### config.mk
export PLATFORM = ihp-sg13g2
export DESIGN_NAME = mem_port_arbiter
export DESIGN_NICKNAME = d
export VERILOG_FILES = /design/src/rtl/mem_port_arbiter_pkg.sv /design/src/rtl/mem_port_arbiter.sv
export SDC_FILE = /design/constraint.sdc
export NUM_CORES = 1
export LEC_CHECK = 0
export BUFFER_PORTS_ARGS = -buffer_cell sg13g2_buf_1
export CAP_MARGIN = 5
export CELL_PAD_IN_SITES_DETAIL_PLACEMENT = 1
export CELL_PAD_IN_SITES_GLOBAL_PLACEMENT = 1
export CORE_MARGIN = 17
export CORE_UTILIZATION = 24
export CTS_CLUSTER_DIAMETER = 60
export CTS_CLUSTER_SIZE = 4
export DETAILED_ROUTE_END_ITERATION = 16
export PLACE_DENSITY_LB_ADDON = 0.1
export SYNTH_ARGS = -nofsm -noshare
export SYNTH_HDL_FRONTEND = slang
export SYNTH_SLANG_ARGS = --single-unit
### constraint.sdc
create_clock -name clk -period 2.1 [get_ports clk]
set_input_delay 0.105 -clock clk [delete_from_list [all_inputs] [get_ports clk]]
set_output_delay 0.105 -clock clk [all_outputs]
set_load 0.01 [all_outputs]
### src/rtl/mem_port_arbiter_pkg.sv
// Shared constants and the read-return owner encoding for the BRAM port arbiter.
package mem_port_arbiter_pkg;

  localparam int DEFAULT_AW        = 16;
  localparam int DEFAULT_DW        = 16;
  localparam int DEFAULT_MAX_BURST = 4;

  typedef enum logic [1:0] {
    RD_NONE = 2'b00,
    RD_CORE = 2'b01,
    RD_LD   = 2'b10
  } rd_owner_t;

endpackage

### src/rtl/mem_port_arbiter.sv
// Arbitrates the single-port BRAM between the core and the program loader,
// bounding the core's wait to MAX_BURST loader grants and routing read data back.
module mem_port_arbiter
  import mem_port_arbiter_pkg::*;
#(
  parameter int AW        = DEFAULT_AW,
  parameter int DW        = DEFAULT_DW,
  parameter int MAX_BURST = DEFAULT_MAX_BURST
) (
  input  logic          clk,
  input  logic          reset,
  input  logic          core_req,
  input  logic          core_we,
  input  logic [AW-1:0] core_addr,
  input  logic [DW-1:0] core_wdata,
  output logic          core_gnt,
  output logic          core_rvalid,
  output logic [DW-1:0] core_rdata,
  output logic          core_stall,
  input  logic          ld_req,
  input  logic          ld_we,
  input  logic [AW-1:0] ld_addr,
  input  logic [DW-1:0] ld_wdata,
  output logic          ld_gnt,
  output logic          ld_rvalid,
  output logic [DW-1:0] ld_rdata,
  output logic          mem_en,
  output logic          mem_wea,
  output logic [AW-1:0] mem_addr,
  output logic [DW-1:0] mem_din,
  input  logic [DW-1:0] mem_dout
);

  localparam int            BW        = (MAX_BURST < 1) ? 1 : $clog2(MAX_BURST + 1);
  localparam logic [BW-1:0] BURST_MAX = BW'(MAX_BURST);

  logic [BW-1:0] burst_cnt_r;
  logic [BW-1:0] burst_cnt_s;
  rd_owner_t     rd_owner_r;
  rd_owner_t     rd_owner_s;
  logic          core_win_s;
  logic          ld_win_s;

  // Loader wins by default; the core wins alone or once the loader has used up its burst.
  assign core_win_s = core_req & (~ld_req | (burst_cnt_r == BURST_MAX));
  assign ld_win_s   = ld_req & ~core_win_s;

  // State register: burst counter and owner of the read data arriving next cycle.
  always_ff @(posedge clk or negedge reset) begin
    if (!reset) begin
      burst_cnt_r <= {BW{1'b0}};
      rd_owner_r  <= RD_NONE;
    end else begin
      burst_cnt_r <= burst_cnt_s;
      rd_owner_r  <= rd_owner_s;
    end
  end

  // Next-state logic for the burst counter and read-return owner.
  always_comb begin
    burst_cnt_s = burst_cnt_r;
    rd_owner_s  = RD_NONE;
    if (!core_req || core_win_s) begin
      burst_cnt_s = {BW{1'b0}};
    end else if (ld_win_s && (burst_cnt_r != BURST_MAX)) begin
      burst_cnt_s = burst_cnt_r + BW'(1);
    end else begin
      burst_cnt_s = burst_cnt_r;
    end
    if (core_win_s && !core_we) begin
      rd_owner_s = RD_CORE;
    end else if (ld_win_s && !ld_we) begin
      rd_owner_s = RD_LD;
    end else begin
      rd_owner_s = RD_NONE;
    end
  end

  // Output logic: grant/memory mux from the winner, read data steered by the owner register.
  always_comb begin
    core_gnt    = core_win_s;
    ld_gnt      = ld_win_s;
    core_stall  = core_req & ~core_win_s;
    mem_en      = core_win_s | ld_win_s;
    mem_wea     = 1'b0;
    mem_addr    = {AW{1'b0}};
    mem_din     = {DW{1'b0}};
    core_rvalid = 1'b0;
    ld_rvalid   = 1'b0;
    core_rdata  = {DW{1'b0}};
    ld_rdata    = {DW{1'b0}};
    if (core_win_s) begin
      mem_wea  = core_we;
      mem_addr = core_addr;
      mem_din  = core_wdata;
    end else if (ld_win_s) begin
      mem_wea  = ld_we;
      mem_addr = ld_addr;
      mem_din  = ld_wdata;
    end else begin
      mem_wea  = 1'b0;
      mem_addr = {AW{1'b0}};
      mem_din  = {DW{1'b0}};
    end
    case (rd_owner_r)
      RD_CORE: begin
        core_rvalid = 1'b1;
        core_rdata  = mem_dout;
      end
      RD_LD: begin
        ld_rvalid = 1'b1;
        ld_rdata  = mem_dout;
      end
      default: begin
        core_rvalid = 1'b0;
        ld_rvalid   = 1'b0;
      end
    endcase
  end

endmodule

Word-level counts from Yosys, hierarchy flattened --
Cells that the tools add are included.
Operators by class: add/sub/neg operators 1, equality and inequality tests 4, multiplexer cells 14, bitwise logic cells 7, reduce and logical (&&, ||, !) cells 8
Operators by type and width (count):
- 2-to-1 mux 16 bit | 6
- 2-to-1 mux 3 bit | 2
- 2-to-1 mux 1 bit | 4
- 2-to-1 mux 2 bit | 2
- adder 3 x 1 -> 3 bit, second input constant | 1
- AND 1 bit | 3
- == test 3 bit, second input constant | 1
- logical AND 1 bit | 3
- zero test 1 bit | 3
- inequality test 3 bit, second input constant | 1
- == test 2 x 1 -> 1 bit, second input constant | 1
- == test 2 bit, second input constant | 1
- NOT 1 bit | 2
- bitwise OR 1 bit | 2
- nonzero test 2 bit | 1
- logical OR 1 bit | 1
Storage, ports and cells: register bits after elaboration 5, input bits 86, word-level logic and storage cells 36

Longest topological paths before layout --
Gate-level depths: netlist of the first run.
depth after elaboration 8, depth in mapped cells 6

Least setup slack after synthesis of the first run --
No wires, ideal clock.
path kind flip-flop to output port, start point register burst_cnt_r[2], end point output mem_addr[0], arrival 0.715 ns, data required time 1.995 ns, setup slack 1.280 ns, cell stages (with the launch flop) 6, path buffers 2, cells stage by stage dfrbpq_1 -> nor2b_2 -> a21oi_2 -> buf_8 -> buf_16 -> mux2_1
On the way: longest elaborated chain between the ends 7
Ends and longest elaborated chain:
- start: declaration | RTL line mem_port_arbiter.sv:37 | logic [BW-1:0] burst_cnt_r;
- start signal: assignment | RTL line mem_port_arbiter.sv:51 | burst_cnt_r <= {BW{1'b0}};
- start signal: assignment | RTL line mem_port_arbiter.sv:54 | burst_cnt_r <= burst_cnt_s;
- == test 3 bit (*) | RTL line mem_port_arbiter.sv:45 | assign core_win_s = core_req & (~ld_req | (burst_cnt_r == BURST_MAX));
- bitwise OR 1 bit (*) | RTL line mem_port_arbiter.sv:45
- AND 1 bit (*) | RTL line mem_port_arbiter.sv:45
- NOT 1 bit | RTL line mem_port_arbiter.sv:46 | assign ld_win_s = ld_req & ~core_win_s;
- AND 1 bit | RTL line mem_port_arbiter.sv:46
- 2-to-1 mux 16 bit | RTL line mem_port_arbiter.sv:96 | end else if (ld_win_s) begin
- 2-to-1 mux 16 bit (*) | RTL line mem_port_arbiter.sv:92 | if (core_win_s) begin
- end: declaration | RTL line mem_port_arbiter.sv:29 | output logic [AW-1:0] mem_addr,
Mark *: on every way between the ends. The rest lies on a longest branch, timed or not.

Worst setup path after layout of the first run --
start point register burst_cnt_r[0], end point output mem_din[1]
On the way: longest elaborated chain between the ends 7
Ends and longest elaborated chain:
- == test 3 bit (*) | RTL line mem_port_arbiter.sv:45
- bitwise OR 1 bit (*) | RTL line mem_port_arbiter.sv:45
- AND 1 bit (*) | RTL line mem_port_arbiter.sv:45
- NOT 1 bit | RTL line mem_port_arbiter.sv:46
- AND 1 bit | RTL line mem_port_arbiter.sv:46
- 2-to-1 mux 16 bit | RTL line mem_port_arbiter.sv:96
- 2-to-1 mux 16 bit (*) | RTL line mem_port_arbiter.sv:92
- end: declaration | RTL line mem_port_arbiter.sv:30 | output logic [DW-1:0] mem_din,
Marks and branches as above.

==> metrics.txt, run 1 <==
Fin Setup TNS 0 ns; total of max-cap violations 0; Initial Util 0.2556; ant diodes 0; core area 7305 sq um; Yosys reg bits 5; row cnt 22; status complete, no violations; hold_buf cts 0; Lkg Pwr between 200 and 300 nW; PortBufs around 160; Ports around 160; Synth top area share 0.3256; Final Total Pwr 0.3985 mW; cell area after synthesis around 1900 sq um; vias in the first global route 1436; clk slew on worst S/H paths ~0.03 ns; RSZ-0062 raised after global routing false; average cell area after synthesis about 14 sq um; sequential share of the synthesized area 0.1312; root buf cell buf_4; fin crit share 0.7030; Post-route DRC 0; post-placement setup slack ~0.79 ns; Yosys cell types 18; Final WS setup between 0.6 and 0.7 ns; initial antenna violation count 0; CTS resizes 0; H-tree Lvls 1; WL/cell around 26 um; pin count of the biggest net entering global routing 9; Mapped Nets 220; Die ar. about 15000 sq um; Die H between 100 and 150 um; Worst Skew between 0.002 and 0.0025 ns; First DRT Iteration DRCs 22; Synth Instances about 130; worst endpoint required time ~2 ns; first-pass GRT wire length 10500 um; DR vias/cell approximately 4.5; well tap count 0; clock buffer depth 2; Slew HR 0.9123; global route overflow 0; P&R area growth vs syn 57.82%; Pwr Density around 140 nW/um^2; Yosys warnings 1; crit path DAT ~1.4 ns; most frequent cell after synthesis and2_1; Final Hold Fails 0; Tmin final about 1.5 ns; First-pass DRT Iterations 3; GPL Wtd Cong 0.5850; crit end category output port; die width about 120 um; worst slew pin tran 0.2200 ns; Worst-Skew Late Latency about 0.16 ns; Peak VDD IR around 0.00045 V; total track usage 0.06497; # setup viols final 0; Crit Path Class reg2out; CTS tree done; post-DP HPWL a little over 7000 um; max-slew violations 0; synth cell count leaders and2_1, mux2_1, buf_1, dfrbpq_1, mux2_2; nets between 300 and 400; Filler cells around 620; max frequency between 0.6 and 0.7 GHz; TritonCTS buffer count 3; synth top area cells and2_1, mux2_1, dfrbpq_1, buf_16, mux2_2; max-fanout violation count 0; Via Count approximately 1300; largest area contributor in the synthesized netlist and2_1; Routed Antenna Nets 0; Routed WL a little under 8000 um; total setup buffers inserted after CTS 0; share of cells above drive strength 1 0.04667; crit-path max FO 8; startpoint types flop; Most used DFF post-synth dfrbpq_1; hold crit path type in2reg; Sink Count 5
[layout make-up]
| type | instances | area (sq um) | share of cell area |
|---|---|---|---|
| Sequential cell | 5 | 244.9 | 0.08313 |
| Inverter | 3 | 16.33 | 0.005542 |
| Clock inverter | 1 | 5.443 | 0.001847 |
| Multi-Input combinational cell | 116 | 1386 | 0.4704 |
| Timing Repair Buffer | 172 | 1250 | 0.4243 |
| Clock buffer | 3 | 43.55 | 0.01478 |
[stage by stage]
step / instance area, sq um / hold slack (ns) / util / instances
detailed placement: 2898 / 0.2431 / 0.3967 / 296
finish: 2947 / 0.08004 / 0.4034 / 300
global placement: 2898 / 0.2416 / 0.3967 / 296
global route: 2947 / 0.08440 / 0.4034 / 300
floorplan: 1867 / 0.1578 / - / 134
CTS: 2947 / 0.08003 / 0.4034 / 300
[flip-flops by register name, summed over array words and instances, names as in the netlist]
name	flops
rd_owner_r	2
burst_cnt_r	3
[critical path: stages, from the launching register on]
cell      delay [ns]
dfrbpq_1        0.23
nor2b_2         0.06
a21oi_2         0.19
buf_2           0.19
buf_1           0.22
mux2_2          0.23
buf_1           0.09
[logic make-up after synthesis]
logic type | share of synthesized area
compound gates | 0.01749
mux | 0.3256
simple gates | 0.3839
xor+xnor | 0.01555
buf+inv | 0.1263
flops | 0.1312
[layer usage]
layer   routed length, um  GRT usage  vias to the layer above
Metal1                  -          -                      762
Metal2               3878     0.1590                      572
Metal3               3804     0.1067                        6
Metal4                 23          0                        0
Metal5                  0          0                        -
[where the power goes]
group | internal, mW | total, mW | switching [mW]
clock | 0.0533 | 0.0779 | 0.0243
sequential | 0.133 | 0.135 | 0.00198
combinational | 0.101 | 0.186 | 0.0846
[path summary, 6_finish.rpt]
kind / from / end / slack (ns) / depth (start not counted)
setup / recovery: burst_cnt_r[0] / mem_din[1] / 0.62 / 6
hold / removal: core_we / rd_owner_r[0] / 0.08 / 2
setup reg to reg: burst_cnt_r[2] / rd_owner_r[0] / 1.38 / 3
hold reg to reg: burst_cnt_r[0] / burst_cnt_r[0] / 0.34 / 1
max in group asynchronous: reset / burst_cnt_r[2] / 1.87 / 1
min in group asynchronous: reset / burst_cnt_r[1] / 0.21 / 1
[layout by cell type, fill, tap and decap left out, types with 2 or more instances in the layout]
cell and count:
nor2b_1 2, buf_4 3, dfrbpq_1 5, mux2_1 28, buf_1 171, inv_1 4
nor2b_2 4, a21oi_1 2, nand2_1 2, and2_1 67, mux2_2 5
No activity file was read; power rests on OpenSTA's default activity.
==> inputs of run 2 (changes only) <==
--- a/config.mk
+++ b/config.mk
@@ -10,7 +10,7 @@
 export CELL_PAD_IN_SITES_DETAIL_PLACEMENT = 1
 export CELL_PAD_IN_SITES_GLOBAL_PLACEMENT = 1
 export CORE_MARGIN = 17
-export CORE_UTILIZATION = 24
+export CORE_UTILIZATION = 22
 export CTS_CLUSTER_DIAMETER = 60
 export CTS_CLUSTER_SIZE = 4
 export DETAILED_ROUTE_END_ITERATION = 16
==> constraint.sdc (replaced) <==
create_clock -name clk -period 1.4 [get_ports clk]
set_input_delay 0.07 -clock clk [delete_from_list [all_inputs] [get_ports clk]]
set_output_delay 0.07 -clock clk [all_outputs]
set_load 0.01 [all_outputs]
==> metrics.txt, run 2 (synthesis results as in run 1) <==
status complete, no violations; worst slew pin tran roughly 0.22 ns; ant diodes 0; multi-input gate area in the final layout approximately 1400 sq um; startpoint types flop; hold crit path type in2reg; Largest regs burst_cnt_r x3, rd_owner_r x2; # setup viols final 0; Routed Antenna Nets 0; sequential cell area 244.9 sq um; crit end category output port; vias in the first global route approximately 1500; max frequency between 0.8 and 0.9 GHz; clk slew on worst S/H paths 0.03 ns; CTS resizes 0; Fin Setup TNS 0 ns; fin crit share 0.8831; Lkg Pwr approximately 290 nW; Clock power frac 0.193; Die ar. around 16000 sq um; sequential power share 0.337; TritonCTS buffer count 3; Routed WL 7893 um; P&R area growth vs syn 58.21%; Tmin final between 1 and 1.5 ns; First DRT Iteration DRCs 32; clock buffer depth 2; Initial Util 0.2342; Post-route DRC 0; Critical Path End mem_addr[12]; Final Hold Fails 0; RSZ-0062 raised after global routing false; most frequent cells in the layout buf_1, and2_1, mux2_1; nets 387; total track usage 0.06454; H-tree Lvls 1; worst endpoint required time about 1.3 ns; Comb power frac 0.470; Die H 126.1 um; Internal between 0.4 and 0.5 mW; commonest non-fill, non-tap cell in the layout buf_1; First-pass DRT Iterations 4; R2R depth 4; die width approximately 130 um; root buf cell buf_4; Metal4 Routed Length ~130 um; post-DP HPWL ~7400 um; Crit Path Class reg2out; Peak VDD IR 0.001722 V; Ports between 150 and 200; hold_buf cts 0; Sw Pwr 0.1660 mW; CP startpoint burst_cnt_r[0]; total setup buffers inserted after CTS 0; max-fanout violation count 0; number of flip-flops in the largest register 3; row cnt 23; first-pass GRT wire length 11100 um; switching part of the total 0.2774; WL Metal2 just under 4000 um; Sink Count 5; RR Startpoint burst_cnt_r[2]; CTS tree done; well tap count 0; global route overflow 0; total of max-cap violations 0; Worst-Skew Late Latency 0.15 ns; Via Count approximately 1400; WL/cell around 26 um; DR vias/cell between 4 and 5; r2r endpoint rd_owner_r[0]; initial antenna violation count 0; final core occ 0.3706; PortBufs about 160; max-slew violations 0; Slew HR 0.9132; pin count of the biggest net entering global routing 9; Filler cells 669; share of cells above drive strength 1 0.05000; Reg with most FFs burst_cnt_r; reg-to-reg slack, setup 0.61 ns; Worst Skew 0.001105 ns; crit-path max FO 8; crit path DAT roughly 1.2 ns; Detail Route Metal3 WL ~3800 um; Pwr Density between 200 and 250 nW/um^2; core area around 8000 sq um; GPL Wtd Cong between 0.6 and 0.7
==> run 2: changes by cell type in the layout (fill, tap and decap cells not counted) <==
cell	delta
buf_4	+1
buf_1	-1
==> run 2: through the flow <==
step	setup slack, ns	power, mW	instances	instance area (sq um)	hold slack (ns)
after floorplan	0.6148	0.3744	134	1867	0.1228
after detailed placement	0.3101	0.4901	296	2905	0.1976
after global routing	0.05551	0.6432	300	2954	0.03962
after global placement	0.3386	0.4887	296	2905	0.1984
after CTS	0.1350	0.6091	300	2954	0.03543
final	0.1637	0.5984	300	2954	0.03708
==> run 2: worst min path at each step <==
stage | start | to | cells past startpoint
2_1_floorplan | ld_we | rd_owner_r[1] | 1
3_3_place_gp | ld_we | rd_owner_r[1] | 2
3_5_place_dp | ld_we | rd_owner_r[1] | 2
4_1_cts | ld_we | rd_owner_r[1] | 2
5_1_grt | ld_we | rd_owner_r[1] | 2
6_report | ld_we | rd_owner_r[1] | 2
==> run 2: cell type report <==
| class | count | area share |
|---|---|---|
| multi-input combinational | 116 | 0.4693 |
| clock inverter | 1 | 0.001843 |
| timing repair buffer | 172 | 0.4257 |
| inverter | 3 | 0.005528 |
| clock buffer | 3 | 0.01474 |
| sequential | 5 | 0.08292 |
==> run 2: power groups by stage <==
stage	combinational, mW	clock (mW)	sequential, mW
final	0.281	0.115	0.202
after global routing	0.312	0.129	0.202
after CTS	0.288	0.120	0.202
after detailed placement	0.287	0	0.204
after global placement	0.285	0	0.204
after floorplan	0.171	0	0.203
==> run 2: per-layer routing <==
metal   GRT usage  part of all wire  vias to the layer above
Metal5          0                 0                        -
Metal4   0.003579             0.017                        2
Metal3     0.1101              0.48                       10
Metal2     0.1491              0.50                      598
Metal1          -                 -                      768
==> run 2: critical path: stages (launching register included) <==
cell and delay [ns]:
dfrbpq_1 0.23, nor2b_2 0.06, a21oi_2 0.15, buf_2 0.16, buf_4 0.14, mux2_1 0.17
buf_1 0.10
==> inputs of run 3 (changes only) <==
--- a/config.mk
+++ b/config.mk
@@ -10,7 +10,7 @@
 export CELL_PAD_IN_SITES_DETAIL_PLACEMENT = 1
 export CELL_PAD_IN_SITES_GLOBAL_PLACEMENT = 1
 export CORE_MARGIN = 17
-export CORE_UTILIZATION = 22
+export CORE_UTILIZATION = 20
 export CTS_CLUSTER_DIAMETER = 60
 export CTS_CLUSTER_SIZE = 4
 export DETAILED_ROUTE_END_ITERATION = 16
==> constraint.sdc (replaced) <==
create_clock -name clk -period 1 [get_ports clk]
set_input_delay 0.05 -clock clk [delete_from_list [all_inputs] [get_ports clk]]
set_output_delay 0.05 -clock clk [all_outputs]
set_load 0.01 [all_outputs]
==> metrics.txt, run 3 (synthesis results as in run 1) <==
First-pass DRT Iterations 4; Worst Skew approximately 0.00024 ns; share of cells above drive strength 1 0.1889; Peak VDD IR 0.003905 V; first-pass GRT wire length 11530 um; Final Hold Fails 0; status complete, but fails checks; GPL Wtd Cong ~0.60; max incr delay on CP 0.18 ns; row cnt 25; Critical Path End mem_din[15]; most frequent cells in the layout buf_1, and2_1, buf_2; RSZ-0062 raised after global routing true; r2r endpoint burst_cnt_r[1]; CP startpoint burst_cnt_r[2]; DR vias/cell between 4 and 5; root buf cell buf_4; Sink Count 5; final core occ 0.3616; crit-path most repeated cell buf_8; post-route cell area about 3300 sq um; hold crit path type in2reg; First DRT Iteration DRCs 56; Final WS setup -0.03731 ns; post-DP HPWL slightly above 7000 um; worst endpoint required time about 0.95 ns; reg-to-reg slack, setup a little under 0.3 ns; pin count of the biggest net entering global routing 9; max frequency 0.9640 GHz; Lkg Pwr 347.7 nW; Worst-Skew Late Latency roughly 0.16 ns; Pwr Density 279.9 nW/um^2; Initial Util 0.2058; total track usage 0.06084; Filler cells 747; # setup viols final 26; commonest non-fill, non-tap cell in the layout buf_1; P&R area growth vs syn 75.70%; sequential cell area 246.8 sq um; placed inst area 2957 sq um; Layout Cells excl Fill 307; initial antenna violation count 0; R2R depth 4; Tmin final 1.037 ns; Largest regs burst_cnt_r x3, rd_owner_r x2; startpoint types flop; Slew HR 0.9453; crit path DAT 0.99 ns; Final Total Pwr between 0.9 and 1 mW; RR Startpoint burst_cnt_r[2]; Routed Antenna Nets 0; multi-input gate area in the final layout approximately 1400 sq um; TritonCTS buffer count 3; max-slew violations 0; ant diodes 0; Routed WL about 7800 um; well tap count 0; Via Count 1369; global route overflow 0; max-fanout violation count 0; CTS tree done; PortBufs between 150 and 200; cell breakdown of the critical path nor2b_2 > a21oi_2 > buf_8 > buf_1 > mux2_2 > buf_8; slowest cell on the critical path mux2_2; crit end category output port; total of max-cap violations 0; fin crit share 1.037; Detail Route Metal3 WL 3728 um; crit-path max FO 6; Metal4 Routed Length roughly 53 um; Reg with most FFs burst_cnt_r; failing checks setup timing; clock buffer depth 2; Placed Cells approximately 300; nets between 300 and 400; Ports 157; Die H ~130 um; WL Metal2 around 4000 um; Highest Signal Layer Metal4; vias in the first global route 1604; post-placement setup slack between 0.05 and 0.06 ns; hold_buf cts 0; Crit Path Class reg2out; core area between 9000 and 10000 sq um; die width roughly 130 um; clk slew on worst S/H paths 0.03 ns; H-tree Lvls 1; worst slew pin tran roughly 0.14 ns; Die ar. about 17000 sq um; WL/cell ~25 um; Post-route DRC 0; number of flip-flops in the largest register 3
-- run 3: per-layer routing --
| metal | global-route usage | vias up |
|---|---|---|
| Metal5 | 0 | - |
| Metal4 | 0 | 0 |
| Metal3 | 0.1003 | 4 |
| Metal2 | 0.1492 | 583 |
| Metal1 | - | 782 |
-- run 3: how the worst min path moves through the flow --
stage,startpoint,endpoint,cells past startpoint
3_5_place_dp,core_we,rd_owner_r[0],2
4_1_cts,core_we,rd_owner_r[0],2
3_3_place_gp,core_we,rd_owner_r[0],2
2_1_floorplan,ld_we,rd_owner_r[1],1
5_1_grt,core_we,rd_owner_r[0],2
6_report,core_we,rd_owner_r[0],2
-- run 3: layout make-up --
cell class                      count  area share
Clock buffer                        3     0.01327
Clock inverter                      1    0.001659
Inverter                            3    0.004978
Multi-Input combinational cell    116      0.4226
Sequential cell                     5     0.07522
Timing Repair Buffer              179      0.4823
-- run 3: worst max-delay path, delay by kind of cell, from the launching register on --
kind / cells / cell delay [ns]
simple gates: 1 / 0.09
buf+inv: 3 / 0.28
mux: 1 / 0.18
flops: 1 / 0.17
compound gates: 1 / 0.10
-- run 3: what timing repair did --
| action | in CTS | in global routing |
|---|---|---|
| endpoints found under the setup margin | 29 | 34 |
| setup buffers | 3 | 1 |
| resized for setup | 44 | 8 |
| pin swaps | 1 | 1 |
| hold endpoints to repair | 0 | 0 |
-- run 3: through the flow --
stage	TNS, ns	hold slack [ns]
after CTS	-1.193	0.03015
after detailed placement	0	0.1964
after floorplan	0	0.1028
after global placement	0	0.1875
after global routing	-3.041	0.03272
final	-0.4632	0.02758
-- run 3: report_power, final --
| part | total, mW | switching, mW | internal [mW] |
|---|---|---|---|
| clock | 0.164 | 0.0519 | 0.112 |
| combinational | 0.472 | 0.190 | 0.282 |
| sequential | 0.282 | 0.00302 | 0.279 |
